### config.mk
export PLATFORM = ihp-sg13g2
export DESIGN_NAME = alu_rr_scheduler
export DESIGN_NICKNAME = d
export VERILOG_FILES = /design/src/rtl/alu_pkg.sv /design/src/rtl/alu_rsp_fifo.sv /design/src/rtl/alu_rr_scheduler.sv
export SDC_FILE = /design/constraint.sdc
export NUM_CORES = 1
export LEC_CHECK = 0
export BUFFER_PORTS_ARGS = -buffer_cell sg13g2_buf_2
export CORE_MARGIN = 18
export CORE_UTILIZATION = 35
export CTS_BUF_LIST = sg13g2_buf_4 sg13g2_buf_8
export DETAILED_ROUTE_END_ITERATION = 6
export SLEW_MARGIN = 20
export SYNTH_ARGS = -nofsm -noshare
export SYNTH_HDL_FRONTEND = slang
export SYNTH_SLANG_ARGS = --single-unit
### constraint.sdc
create_clock -name clk -period 1.18 [get_ports clk]
set_clock_uncertainty 0.1 [all_clocks]
set_input_delay 0.177 -clock clk [delete_from_list [all_inputs] [get_ports clk]]
set_output_delay 0.177 -clock clk [all_outputs]
set_load 0.1 [all_outputs]
### src/rtl/alu_pkg.sv
// Shared opcode, flag-index and width constants for the ALU request scheduler.
package alu_pkg;
   localparam logic [3:0] ADD     = 4'd0;
   localparam logic [3:0] SUB     = 4'd1;
   localparam logic [3:0] MUL     = 4'd2;
   localparam logic [3:0] ROR     = 4'd3;
   localparam logic [3:0] NOR     = 4'd4;
   localparam logic [3:0] SLT     = 4'd5;
   localparam logic [3:0] IDLE_OP = 4'hF;

   localparam int CARRY = 3;
   localparam int ZERO  = 2;
   localparam int OVF   = 1;
   localparam int SIGN  = 0;

   localparam int DEFAULT_WIDTH = 16;
   localparam int SHIFT_W       = 5;
endpackage

### src/rtl/alu_rsp_fifo.sv
// First-word fall-through synchronous FIFO holding {id, result, flags} responses.
module alu_rsp_fifo #(
   parameter int DW    = 21,
   parameter int DEPTH = 4
) (
   input  logic          clk,
   input  logic          rst,
   input  logic          push_i,
   input  logic [DW-1:0] push_data_i,
   input  logic          pop_i,
   output logic          valid_o,
   output logic [DW-1:0] data_o
);
   localparam int AW = (DEPTH > 1) ? $clog2(DEPTH) : 1;
   localparam int CW = $clog2(DEPTH + 1);

   logic [DW-1:0] mem_q [DEPTH];
   logic [AW-1:0] wr_q, rd_q;
   logic [CW-1:0] cnt_q;
   logic          empty, full, do_push, do_pop;

   assign empty   = (cnt_q == '0);
   assign full    = (cnt_q == CW'(DEPTH));
   assign do_pop  = pop_i && !empty;
   // A push into a full FIFO is fine when the head leaves on the same edge.
   assign do_push = push_i && (!full || do_pop);

   always_ff @(posedge clk) begin
      if (do_push) mem_q[wr_q] <= push_data_i;
   end

   always_ff @(posedge clk) begin
      if (rst) begin
         wr_q  <= '0;
         rd_q  <= '0;
         cnt_q <= '0;
      end else begin
         if (do_push) wr_q <= (wr_q == AW'(DEPTH - 1)) ? '0 : wr_q + AW'(1);
         if (do_pop)  rd_q <= (rd_q == AW'(DEPTH - 1)) ? '0 : rd_q + AW'(1);
         case ({do_push, do_pop})
            2'b10:   cnt_q <= cnt_q + CW'(1);
            2'b01:   cnt_q <= cnt_q - CW'(1);
            default: cnt_q <= cnt_q;
         endcase
      end
   end

   assign valid_o = !empty;
   assign data_o  = empty ? '0 : mem_q[rd_q];
endmodule

### src/rtl/alu_rr_scheduler.sv
// Round-robin sharing of one pipelined ALU between NUM_REQ requesters, with id-tagged
// in-order responses and credit flow control against the response FIFO.
module alu_rr_scheduler
   import alu_pkg::*;
#(
   parameter int WIDTH      = DEFAULT_WIDTH,
   parameter int NUM_REQ    = 2,
   parameter int ALU_LAT    = 2,
   parameter int FIFO_DEPTH = 4
) (
   input  logic                         clk,
   input  logic                         rst,
   input  logic [NUM_REQ-1:0]           req_valid,
   output logic [NUM_REQ-1:0]           req_ready,
   input  logic [NUM_REQ*4-1:0]         req_opcode,
   input  logic [NUM_REQ*WIDTH-1:0]     req_a,
   input  logic [NUM_REQ*WIDTH-1:0]     req_b,
   input  logic [NUM_REQ*SHIFT_W-1:0]   req_shift,
   output logic [3:0]                   alu_opcode,
   output logic [WIDTH-1:0]             alu_input1,
   output logic [WIDTH-1:0]             alu_input2,
   output logic [SHIFT_W-1:0]           alu_shiftValue,
   input  logic [WIDTH-1:0]             alu_result,
   input  logic [3:0]                   alu_flags,
   output logic                         rsp_valid,
   input  logic                         rsp_ready,
   output logic [$clog2(NUM_REQ)-1:0]   rsp_id,
   output logic [WIDTH-1:0]             rsp_result,
   output logic [3:0]                   rsp_flags
);
   localparam int ID_W  = $clog2(NUM_REQ);
   localparam int CNT_W = $clog2(FIFO_DEPTH + 1);
   localparam int RSP_W = ID_W + WIDTH + 4;

   logic [ID_W-1:0]  ptr_q, ptr_d, winner;
   logic [ID_W:0]    idx;
   logic             any_valid, credit_ok, hs, pop;
   logic [CNT_W-1:0] outstanding_q, outstanding_d;
   logic [ALU_LAT-1:0] tag_vld_q;
   logic [ID_W-1:0]  tag_id_q [ALU_LAT];
   logic [RSP_W-1:0] fifo_dout;

   // Scan offsets from far to near so the requester closest to the pointer wins.
   always_comb begin
      winner    = '0;
      any_valid = 1'b0;
      idx       = '0;
      for (int k = NUM_REQ - 1; k >= 0; k--) begin
         idx = {1'b0, ptr_q} + (ID_W + 1)'(k);
         if (idx >= (ID_W + 1)'(NUM_REQ)) idx = idx - (ID_W + 1)'(NUM_REQ);
         if (req_valid[idx[ID_W-1:0]]) begin
            winner    = idx[ID_W-1:0];
            any_valid = 1'b1;
         end
      end
   end

   assign credit_ok = (outstanding_q < CNT_W'(FIFO_DEPTH));

   for (genvar gi = 0; gi < NUM_REQ; gi++) begin : g_ready
      assign req_ready[gi] = !rst && any_valid && credit_ok && (winner == ID_W'(gi));
   end

   assign hs    = |(req_valid & req_ready);
   assign pop   = rsp_valid && rsp_ready;
   assign ptr_d = !hs ? ptr_q :
                  (winner == ID_W'(NUM_REQ - 1)) ? '0 : winner + ID_W'(1);

   always_comb begin
      case ({hs, pop})
         2'b10:   outstanding_d = outstanding_q + CNT_W'(1);
         2'b01:   outstanding_d = outstanding_q - CNT_W'(1);
         default: outstanding_d = outstanding_q;
      endcase
   end

   always_ff @(posedge clk) begin
      if (rst) begin
         ptr_q          <= '0;
         outstanding_q  <= '0;
         alu_opcode     <= IDLE_OP;
         alu_input1     <= '0;
         alu_input2     <= '0;
         alu_shiftValue <= '0;
         tag_vld_q      <= '0;
         for (int k = 0; k < ALU_LAT; k++) tag_id_q[k] <= '0;
      end else begin
         ptr_q         <= ptr_d;
         outstanding_q <= outstanding_d;
         alu_opcode    <= hs ? req_opcode[int'(winner)*4 +: 4] : IDLE_OP;
         if (hs) begin
            alu_input1     <= req_a[int'(winner)*WIDTH +: WIDTH];
            alu_input2     <= req_b[int'(winner)*WIDTH +: WIDTH];
            alu_shiftValue <= req_shift[int'(winner)*SHIFT_W +: SHIFT_W];
         end
         // Stage 0 lines up with the issue register; the last stage lines up with alu_result.
         tag_vld_q[0] <= hs;
         tag_id_q[0]  <= winner;
         for (int k = 1; k < ALU_LAT; k++) begin
            tag_vld_q[k] <= tag_vld_q[k-1];
            tag_id_q[k]  <= tag_id_q[k-1];
         end
      end
   end

   alu_rsp_fifo #(
      .DW    (RSP_W),
      .DEPTH (FIFO_DEPTH)
   ) u_fifo (
      .clk         (clk),
      .rst         (rst),
      .push_i      (tag_vld_q[ALU_LAT-1]),
      .push_data_i ({tag_id_q[ALU_LAT-1], alu_result, alu_flags}),
      .pop_i       (pop),
      .valid_o     (rsp_valid),
      .data_o      (fifo_dout)
   );

   assign {rsp_id, rsp_result, rsp_flags} = fifo_dout;
endmodule
== Word level (Yosys, flattened, before mapping) ==
Memories as Yosys holds them, arrays and structs flattened. A register that Yosys moved wholly into a read port is not among the register bits.
Index checks and enable logic that the tools add are counted.

* Bits in registers: 54
* Latch bits: 0
* Bits in writable memories: 86
* ROM bits: 0
* Bits of input ports: 107
* Output and inout bits: 65
* Logic and storage cells: 85
* Memories kept: 2

* $add $sub $neg: 10
* Multiply operators: 1
* Divide/modulo/power cells: 0
* $lt $le $gt $ge: 5
* Equal/unequal tests: 7
* Shift operators: 4
* Mux-type cells: 25
* Bitwise operators: 5
* Reduce and logical (&&, ||, !) cells: 16

{| class="wikitable"
|+ Memories
! name !! depth !! bits a word !! rd ports !! clocked after memory_dff !! wr ports !! RTL line !! source
|-
| u_fifo.mem_q || 4 || 21 || 1 || 1 || 1 || alu_rsp_fifo.sv:17 || <nowiki>logic [DW-1:0] mem_q [DEPTH];</nowiki>
|-
| tag_id_q || 2 || 1 || 2 || 0 || 2 || alu_rr_scheduler.sv:40 || <nowiki>logic [ID_W-1:0] tag_id_q [ALU_LAT];</nowiki>
|}

{| class="wikitable"
|+ Operators with widths
! operator !! number
|-
| 32-bit by 6-bit variable part select with 16-bit output || 2
|-
| 21-bit two-way mux || 1
|-
| 1-bit two-way mux || 18
|-
| 3-bit one-hot mux with 2 select lines || 2
|-
| 10-bit by 5-bit variable part select with 5-bit output || 1
|-
| 2-bit equality test, second input constant || 4
|-
| 2-bit two-way mux || 4
|-
| 8-bit by 4-bit variable part select with 4-bit output || 1
|-
| 1-bit logical AND || 7
|-
| 3-bit by 1-bit adder with 3-bit output, second input constant || 2
|-
| 3-bit by 1-bit subtractor with 3-bit output, second input constant || 2
|-
| 2-bit by 1-bit adder with 2-bit output, second input constant || 2
|-
| 2-bit by 1-bit equality test with 1-bit output, second input constant || 2
|-
| 1-bit by 2-bit < comparator with 1-bit output, second input constant || 2
|-
| 1-bit by 3-bit multiplier with 4-bit output, second input constant || 1
|-
| 2-bit nonzero test || 2
|-
| 2-bit OR reduction || 2
|-
| 3-bit equality test, second input constant || 1
|-
| 1-bit logical NOT || 3
|-
| 3-bit logical NOT || 1
|-
| 3-bit < comparator, second input constant || 1
|-
| 1-bit by 1-bit adder with 2-bit output, second input constant || 1
|-
| 2-bit bitwise AND || 1
|-
| 1-bit by 2-bit greater-or-equal comparator with 1-bit output, second input constant || 1
|-
| other kinds (6) || 9
|}

== Longest topological paths before layout ==
Gate-level depths: netlist (run 1).

* Depth in word-level cells: 14
* Depth in mapped cells: 7
* Mapped depth without buffers: 4

== Hierarchy ==
A second synthesis (run 1) with hierarchy kept.

* Cells, all modules: 502
* Area total of the unflattened synthesis: 11891.8 um2

{| class="wikitable"
|+ Modules (own cells, without submodules)
! module !! instances !! cells each !! area each (um2) !! seq. area each (um2)
|-
| alu_rsp_fifo || 1 || 282 || 7821.8 || 4556.0
|-
| alu_rr_scheduler || 1 || 220 || 4070.0 || 2400.5
|}

== Worst setup path after synthesis (run 1) ==
Ideal clock, no wire load.

* Path kind: register to output
* Start: register u_fifo.cnt_q[0]
* End: output port rsp_flags[0]
* Arrival: 1282 ps
* Data required time: 903 ps
* Slack: -379 ps
* Cell stages (with the launch flop): 6
* Path buffers: 3
* Path through: dfrbpq_1 -> buf_8 -> or3_1 -> buf_2 -> buf_1 -> and2_1

* Word-level cells in the longest chain between the ends: 2

{| class="wikitable"
|+ RTL lines
! element !! RTL line !! source
|-
| start, declared || alu_rsp_fifo.sv:19 || <nowiki>logic [CW-1:0] cnt_q;</nowiki>
|-
| start signal, assigned || alu_rsp_fifo.sv:41 || <nowiki>2'b10: cnt_q <= cnt_q + CW'(1);</nowiki>
|-
| start signal, assigned || alu_rsp_fifo.sv:42 || <nowiki>2'b01: cnt_q <= cnt_q - CW'(1);</nowiki>
|-
| start signal, assigned || alu_rsp_fifo.sv:43 || <nowiki>default: cnt_q <= cnt_q;</nowiki>
|-
| 3-bit logical NOT || alu_rsp_fifo.sv:22 || <nowiki>assign empty = (cnt_q == '0);</nowiki>
|-
| 21-bit two-way mux || alu_rsp_fifo.sv:49 || <nowiki>assign data_o = empty ? '0 : mem_q[rd_q];</nowiki>
|-
| end, declared || alu_rr_scheduler.sv:29 || <nowiki>output logic [3:0] rsp_flags</nowiki>
|}

Every way passes these cells.

==> impl_metrics.json, run 1 <==
{
  "outcome": "complete, but fails checks",
  "violations": "fanout limit, setup timing",
  "postRouteAntennaNets": 0,
  "detail_route.wl_per_cell_um": 26.8,
  "row_count": 48,
  "finalSetupViolCount": 52,
  "dpl-instance-area_mm2": 0.0160,
  "cts_buffers": 49,
  "p_per_area_mw_per_mm2": 820,
  "synth_warnings": 1,
  "syn_avg_cell_area_um2": 23.3,
  "htree_num_levels": 5,
  "drt_iter0_drc": 219,
  "numClockSinks": 142,
  "cts_buffer_depth": 3,
  "grt_max_degree": 17,
  "rsz0062_at_grt": "true",
  "io_pins": 172,
  "hp-start": "req_b[18]",
  "drive_gt1_share_pct": 31.2,
  "cp_max_fo": 6,
  "cts_tree": "built",
  "drv_fanout": 1,
  "cp-start-kind": "flop",
  "routedLengthmetal2_mm": 13.7,
  "synth-seq-cells": 142,
  "detail_route.first_pass.iterations": 4,
  "setup_tns_ns": -4.95,
  "place_ws_ns": -0.169,
  "nets": 1109,
  "taps": 0,
  "ys.flop_type": "dfrbpq_1",
  "syn_inst": 516,
  "p_leak_nw": 1120,
  "tightest_slew_ns": 0.234,
  "cp.arrival_ns": 1.11,
  "area_delta_synth_final_pct": 58.2,
  "holdWs_ns": 0.0181,
  "hold_class": "in -> reg",
  "clk_latency_ns": 0.30,
  "clk_pin_slew_ns": 0.03,
  "ys_seq_area_share_pct": 57.8,
  "die_h_um": 222,
  "post-route-period-util_pct": 118,
  "grt_pass1_vias": 5939,
  "routabilityCongestion": 0.623,
  "endpoint_kind": "primary output",
  "clockRootBuffer": "buf_8",
  "ir_drop_mv": 9.64,
  "fin_ws_ns": -0.209,
  "start_util_pct": 35.9,
  "rr_startpoint": "outstanding_q[2]",
  "dieArea_mm2": 0.0491,
  "grt_pass1_wl_mm": 41.1,
  "final_area_mm2": 0.0191,
  "core_area_mm2": 0.0335,
  "metal4WireLength_um": 554,
  "slew_viol_final": 0,
  "reg2reg_slack_ns": -0.06,
  "hpwl_mm": 19.1,
  "final_cells": 1014,
  "fmax_ghz": 0.720,
  "fin_crit_ns": 1.39,
  "ys_types": 32,
  "globalRouteOverflowTotal": 0,
  "routed_wl_mm": 27.1,
  "criticalPathCategory": "reg -> out",
  "diodes": 0,
  "grt_antenna_before_repair": 0,
  "cp.required_ns": 0.90,
  "syn-cell-area_mm2": 0.0120,
  "die_x_um": 222,
  "slew_headroom_pct": 90.7,
  "port_buffers": 171,
  "hold_viol": 0,
  "viasPerCell": 5.32,
  "route.metal3.wl_mm": 12.9,
  "grt_util_all_layers_pct": 7.33,
  "power_mw": 15.6,
  "final_util_pct": 56.8,
  "vias": 5397,
  "cap_violations": 0,
  "dp.cells": 856,
  "drcViolationCount": 0
}
[per-layer routing]
layer	part of all wire, %	global-route usage, %
Metal2	51	17.1
Metal3	47	12.6
Metal4	2.0	0
Metal5	0	0
[kinds of logic after synthesis]
kind of cell / after synthesis / share of synthesized area, %
xor gates and xnor gates: 4 / 0.482
AOI/OAI and AO/OA: 129 / 10.4
other: 1 / 0.0603
buffers and inverters: 61 / 5.76
muxes: 111 / 20.2
and+or+nand+nor: 68 / 5.29
DFF: 142 / 57.8
[final timing paths]
path         cells past startpoint       endpoint
max                              5         rsp_id
min                              3  alu_input2[2]
max reg2reg                      9  alu_input2[1]
min reg2reg                      1   tag_vld_q[1]
[synth_stat cells (2+ instances only)]
master	instances	area share, %
xnor2_1	2	0.24
nand3_1	4	0.30
nor3_2	3	0.41
a21o_1	2	0.21
buf_8	11	2.2
and2_1	22	1.7
inv_1	13	0.59
nor2b_1	6	0.45
mux4_1	21	6.6
xor2_1	2	0.24
nand2b_1	3	0.23
mux2_1	90	14
a21oi_1	42	3.2
nand2_1	3	0.18
or2_1	2	0.15
buf_4	10	1.2
dfrbpq_1	142	58
nand3b_1	2	0.21
nor2_1	15	0.90
o21ai_1	42	3.2
a22oi_1	42	3.8
buf_2	12	0.90
and3_1	2	0.21
buf_1	15	0.90
[critical path: stages (launching register included)]
cell and delay [ns]:
dfrbpq_1 0.18, buf_8 0.10, buf_1 0.09, mux4_1 0.23, and2_2 0.11, buf_16 0.09
[sequential cells by signal (all words and copies together) (netlist names), named ones only]
name and flops:
alu_input1 16, u_fifo.rd_q 2, tag_vld_q 2, u_fifo.wr_q 2, alu_opcode 4, outstanding_q 3
alu_input2 16, u_fifo.mem_q 84, ptr_q 1, u_fifo.cnt_q 3, alu_shiftValue 5, tag_id_q 2
[final cells by class]
class | instances | area, µm²
flip-flops and latches | 142 | 6970
tie cells | 142 | 1030
repair buffers | 342 | 5310
clock inverters | 14 | 76.2
multi-input cells | 312 | 4440
fillers | 1654 | 14500
clock buffers | 49 | 1160
inverters | 13 | 70.8
[report_power, final]
group / switching (mW) / internal, mW
logic: 1.48 / 1.65
clock network: 1.60 / 3.07
registers: 0.277 / 7.54
total: 3.36 / 12.3
[cell usage in the layout (no fill, tap or decap), types with 13 or more instances in the layout]
master	instances
buf_16	42
dfrbpq_1	136
buf_2	163
a22oi_1	42
buf_1	50
buf_8	70
tiehi	142
o21ai_1	42
dlygate4sd3_1	62
nor2_1	13
mux2_1	90
and2_2	21
inv_1	27
mux4_1	21
a21oi_1	41
[repair_timing]
item,CTS,global route
resized for setup,21,51
endpoints found under the setup margin,38,110
cloned,0,0
hold buffers,60,2
hold endpoints to repair,108,2
setup buffers,17,24
pin swaps,8,65
Note: power is estimated with default switching activity, not from simulation.
==> run 2: changes to the inputs <==
--- a/config.mk
+++ b/config.mk
@@ -5,12 +5,14 @@
 export SDC_FILE = /design/constraint.sdc
 export NUM_CORES = 1
 export LEC_CHECK = 0
-export BUFFER_PORTS_ARGS = -buffer_cell sg13g2_buf_2
+export BUFFER_PORTS_ARGS = -buffer_cell sg13g2_buf_4
 export CORE_MARGIN = 18
-export CORE_UTILIZATION = 35
+export CORE_UTILIZATION = 50
 export CTS_BUF_LIST = sg13g2_buf_4 sg13g2_buf_8
 export DETAILED_ROUTE_END_ITERATION = 6
+export PLACE_DENSITY = 0.8
 export SLEW_MARGIN = 20
 export SYNTH_ARGS = -nofsm -noshare
 export SYNTH_HDL_FRONTEND = slang
 export SYNTH_SLANG_ARGS = --single-unit
+export TNS_END_PERCENT = 5
==> run 2 against run 1 <==
- the run still ends with fanout limit, setup timing unresolved
- critical path depth unchanged
- worst hold slack got worse by 0.0084 ns
- register-to-register slack better by 0.04 ns
- global-route usage grew 3.8 points
- worst setup slack worse by 0.038 ns
- clock power is 0.9% higher
- highest routed layer is now Metal5
==> impl_metrics.json, run 2 (synthesis gave the netlist of run 1 again) <==
{
  "tightest_slew_ns": 0.167,
  "hold_class": "in -> reg",
  "vias": 5854,
  "rsz0062_at_grt": "true",
  "cts_buffer_depth": 3,
  "crit_path_max_incr_delay_ns": 0.25,
  "cp.arrival_ns": 1.15,
  "p_leak_nw": 498,
  "largest_reg_flops": 84,
  "routed_wl_mm": 30.7,
  "cap_violations": 0,
  "htree_num_levels": 5,
  "finalSetupViolCount": 27,
  "clk_latency_ns": 0.30,
  "violations": "fanout limit, setup timing",
  "core_area_mm2": 0.0234,
  "endpoint": "rsp_result[5]",
  "diodes": 0,
  "drcViolationCount": 0,
  "detail_route.wl_per_cell_um": 30.5,
  "drt_iter0_drc": 398,
  "cts_tree": "built",
  "cp_max_fo": 7,
  "grt_pass1_vias": 6124,
  "clockRootBuffer": "buf_8",
  "metal4WireLength_mm": 1.19,
  "taps": 0,
  "final_cells": 1007,
  "endpoint_kind": "primary output",
  "hp-start": "req_b[13]",
  "dieArea_mm2": 0.0366,
  "drv_fanout": 1,
  "largest_registers": "u_fifo.mem_q: 84 flops, alu_input1: 16 flops, alu_input2: 16 flops",
  "grt_max_degree": 17,
  "p_per_area_mw_per_mm2": 819,
  "slew_viol_final": 0,
  "drive_gt1_share_pct": 30.2,
  "hold_viol": 0,
  "path_cells": "buf_8 -> buf_2 -> mux4_1 -> and2_2 -> buf_16",
  "whs_path_depth": 3,
  "final_util_pct": 81.9,
  "place_ws_ns": -0.0456,
  "regMostFlops": "u_fifo.mem_q",
  "die_x_um": 191,
  "route.metal3.wl_mm": 12.6,
  "grt_pass1_wl_mm": 45.9,
  "ir_drop_mv": 6.07,
  "reg2reg_to": "u_fifo.cnt_q[0]",
  "die_h_um": 191,
  "numClockSinks": 142,
  "routabilityCongestion": 0.610,
  "routedLengthmetal2_mm": 16.9,
  "nets": 1102,
  "dp.cells": 864,
  "reg2reg_slack_ns": -0.02,
  "final_common_cell": "buf_4",
  "cts_buffers": 49,
  "postRouteAntennaNets": 0,
  "io_pins": 172,
  "row_count": 40,
  "fin_crit_ns": 1.43,
  "fmax_ghz": 0.701,
  "final_cell_mix": "buf_4 (154), tiehi (142), dfrbpq_1 (137)",
  "slowest_stage": "mux4_1",
  "globalRouteOverflowTotal": 0,
  "hpwl_mm": 19.7,
  "cp.required_ns": 0.90,
  "viasPerCell": 5.81,
  "criticalPathCategory": "reg -> out",
  "slew_headroom_pct": 93.3,
  "detail_route.first_pass.iterations": 5,
  "area_delta_synth_final_pct": 58.9,
  "grt_antenna_before_repair": 0,
  "outcome": "complete, but fails checks",
  "clk_pin_slew_ns": 0.03,
  "fin_ws_ns": -0.247,
  "post-route-period-util_pct": 121,
  "grt_util_all_layers_pct": 11.2,
  "rr_startpoint": "u_fifo.cnt_q[1]",
  "port_buffers": 171,
  "rr_worst_depth": 6,
  "cp-start-kind": "flop",
  "start_util_pct": 51.5
}
==> run 2: cell count changes in the layout (fill, tap and decap cells not counted), moves of 9 or more <==
cell | previous run | this run
buf_1 | 50 | 41
buf_2 | 163 | 13
buf_4 | 4 | 154
buf_16 | 42 | 14
dlygate4sd3_1 | 62 | 75
buf_8 | 70 | 87
==> run 2: routing by layer <==
metal | part of all wire [%] | GRT usage, %
Metal2 | 55 | 30.3
Metal5 | 0.0065 | 0
Metal4 | 3.9 | 0.195
Metal3 | 41 | 15.9
==> run 2: worst min path at each step <==
stage                           endpoint
after global routing      alu_input1[11]
after floorplan           tag_id_q[0][1]
after CTS                  alu_input2[6]
after detailed placement  tag_id_q[0][1]
final                     alu_input2[13]
after global placement    tag_id_q[0][1]
==> run 2: repair_timing <==
item	CTS	global route
endpoints found under the hold margin	112	2
pin swaps	6	6
endpoints found under the setup margin	42	77
gates resized for setup	42	21
setup buffers	4	1
hold buffers	73	2
==> run 2: cell type report <==
type	instances	area, µm²
inverters	13	70.8
fillers	718	4230
repair buffers	335	5410
multi-input cells	312	4440
clock inverters	14	76.2
flip-flops and latches	142	6970
tie cells	142	1030
clock buffers	49	1160
==> run 2: critical path, delay by kind of cell, from the launching register on <==
kind | cells | cell delay [ns]
buffers and inverters | 3 | 0.31
DFF | 1 | 0.18
and+or+nand+nor | 1 | 0.12
muxes | 1 | 0.25
==> run 2: per-stage QoR <==
| step | instance area [µm²] | hold slack (ns) | TNS [ns] | total power [mW] |
|---|---|---|---|---|
| after global routing | 19100 | 0.00344 | -6.40 | 16.2 |
| after CTS | 18900 | 0.00102 | -4.86 | 15.5 |
| after global placement | 16000 | 0.148 | 0 | 10.4 |
| after detailed placement | 16000 | 0.150 | -0.365 | 10.5 |
| final | 19100 | 0.00969 | -4.55 | 15.7 |
| after floorplan | 13100 | 0.146 | -0.917 | 9.62 |
==> run 2: power by group <==
| part | internal [mW] | switching [mW] |
|---|---|---|
| sequential | 7.54 | 0.318 |
| combinational | 1.59 | 1.51 |
| clock | 3.07 | 1.64 |
| total | 12.2 | 3.47 |
==> run 3: changes to the inputs <==
==> constraint.sdc (replaced) <==
create_clock -name clk -period 1.18 [get_ports clk]
set_clock_uncertainty 0.1 [all_clocks]
set_input_delay 0.177 -clock clk [delete_from_list [all_inputs] [get_ports clk]]
set_output_delay 0.177 -clock clk [all_outputs]
set_load 0.005 [all_outputs]
==> run 3 against run 2 <==
- the flow still finishes with violations (fanout limit, setup timing)
- worst hold slack better by 0.0018 ns
- critical path depth is 1 lower
- final area is 4.2% lower
- sequential cell count stayed put
- largest cell class unchanged
- worst setup slack better by 0.039 ns
- non-clock buffer count is 23 lower
- global-route usage is 1.0 points lower
- core utilization is 3.4 points lower
- routed wire length is 8.7% lower
- clock power is 0.8% lower
==> impl_metrics.json, run 3 (synthesis gave the netlist of run 1 again) <==
{
  "outcome": "complete, but fails checks",
  "violations": "fanout limit, setup timing",
  "hold_viol": 0,
  "largest_reg_flops": 84,
  "switchingPower_mw": 2.63,
  "hold_end": "alu_input1[6]",
  "io_pins": 172,
  "cts_buffers": 49,
  "tightest_slew_ns": 0.205,
  "routabilityCongestion": 0.602,
  "routed_wl_mm": 28.1,
  "internal-power_mw": 12.0,
  "hp-start": "req_a[22]",
  "clk_pin_slew_ns": 0.03,
  "cp_max_fo": 7,
  "hpwl_mm": 19.6,
  "dieArea_mm2": 0.0366,
  "fin_crit_ns": 1.39,
  "p_leak_nw": 520,
  "ir_drop_mv": 14.1,
  "grt_max_degree": 17,
  "rr_worst_depth": 6,
  "cap_violations": 0,
  "viasPerCell": 5.49,
  "p_seq_share_pct": 53.9,
  "fin_ws_ns": -0.208,
  "largest_registers": "u_fifo.mem_q: 84 flops, alu_input1: 16 flops, alu_input2: 16 flops",
  "core_area_mm2": 0.0234,
  "setup_tns_ns": -6.02,
  "htree_num_levels": 5,
  "cp-start-kind": "flop",
  "detail_route.wl_per_cell_um": 28.5,
  "fmax_ghz": 0.720,
  "numClockSinks": 142,
  "clkPwrFrac_pct": 32.0,
  "final_cells": 984,
  "clk_latency_ns": 0.30,
  "cp.required_ns": 0.90,
  "dp.cells": 855,
  "post-route-period-util_pct": 118,
  "reg2reg_to": "u_fifo.mem_q[1][20]",
  "metal4WireLength_mm": 1.00,
  "port_buffers": 171,
  "postRouteAntennaNets": 0,
  "vias": 5400,
  "diodes": 0,
  "grt_antenna_before_repair": 0,
  "cts_buffer_depth": 3,
  "whs_path_depth": 3,
  "swShare_pct": 18.0,
  "final_common_cell": "buf_4",
  "taps": 0,
  "detail_route.first_pass.iterations": 4,
  "rsz0062_at_grt": "true",
  "final_cell_mix": "buf_4 (179), tiehi (142), dfrbpq_1 (138)",
  "slew_viol_final": 0,
  "grt_pass1_vias": 5862,
  "finalSetupViolCount": 90,
  "clockRootBuffer": "buf_8",
  "row_count": 40,
  "nets": 1079,
  "regMostFlops": "u_fifo.mem_q",
  "grt_util_all_layers_pct": 10.2,
  "drt_iter0_drc": 258,
  "combPwrFrac_pct": 14.1,
  "criticalPathCategory": "reg -> out",
  "rr_startpoint": "u_fifo.cnt_q[2]",
  "globalRouteOverflowTotal": 0,
  "p_per_area_mw_per_mm2": 796,
  "drcViolationCount": 0,
  "reg2reg_slack_ns": -0.07,
  "cp.arrival_ns": 1.11,
  "cts_tree": "built",
  "die_x_um": 191,
  "drv_fanout": 1,
  "start_util_pct": 51.5,
  "slew_headroom_pct": 91.8,
  "area_delta_synth_final_pct": 52.3,
  "holdWs_ns": 0.0115,
  "die_h_um": 191,
  "drive_gt1_share_pct": 29.4,
  "route.metal3.wl_mm": 11.7,
  "routedLengthmetal2_mm": 15.3,
  "endpoint_kind": "primary output",
  "hold_class": "in -> reg",
  "grt_pass1_wl_mm": 42.3
}
## run 3: power by group through the flow
stage	clock network, mW	registers (mW)	logic (mW)
after floorplan	0	7.76	1.11
after CTS	4.70	7.86	1.98
after global placement	0	7.86	1.73
after global routing	4.96	7.92	2.21
after detailed placement	0	7.89	1.78
final	4.67	7.86	2.06
## run 3: how the worst max path moves through the flow
stage | to | slack, ns | depth (start not counted)
6_report | rsp_flags[1] | -0.21 | 4
5_1_grt | rsp_result[14] | -0.27 | 6
4_1_cts | rsp_result[14] | -0.20 | 4
3_5_place_dp | u_fifo.mem_q[3][0] | -0.07 | 7
3_3_place_gp | u_fifo.mem_q[3][1] | -0.04 | 7
2_1_floorplan | u_fifo.mem_q[0][20] | 0.04 | 7
## run 3: metal layers
layer | vias to the layer above | part of all wire, % | global-route usage, %
Metal2 | 2456 | 55 | 26.3
Metal4 | 2 | 3.6 | 0.269
Metal1 | 2800 | - | -
Metal3 | 142 | 42 | 15.4
Metal5 | - | 0.061 | 0
## run 3: worst max-delay path, stage by stage, from the launching register on
cell and delay (ns):
dfrbpq_1 0.27, buf_4 0.19, mux4_1 0.18, and2_1 0.10, buf_4 0.07
## run 3: cell type report
cell class	instances	area, µm²
Clock buffer	49	1160
Clock inverter	14	76.2
Fill cell	788	5030
Inverter	13	70.8
Multi-Input combinational cell	312	4410
Sequential cell	142	6960
Tie cell	142	1030
Timing Repair Buffer	312	4640
## run 3: through the flow
stage          util [%]  worst slack [ns]  cell area [µm²]  power, mW
6_report           78.5            -0.208            18300       14.6
2_1_floorplan         -            0.0419            13100       8.87
4_1_cts            77.6            -0.203            18100       14.5
3_3_place_gp       67.6           -0.0376            15800       9.59
3_5_place_dp       67.6           -0.0671            15800       9.67
5_1_grt            78.5            -0.266            18300       15.1
## run 3: what timing repair did
action | CTS | global route
setup buffers | 3 | 3
setup endpoints to repair | 49 | 106
hold endpoints to repair | 106 | 3
resized for setup | 27 | 17
pin swaps | 11 | 5
hold buffers | 57 | 3
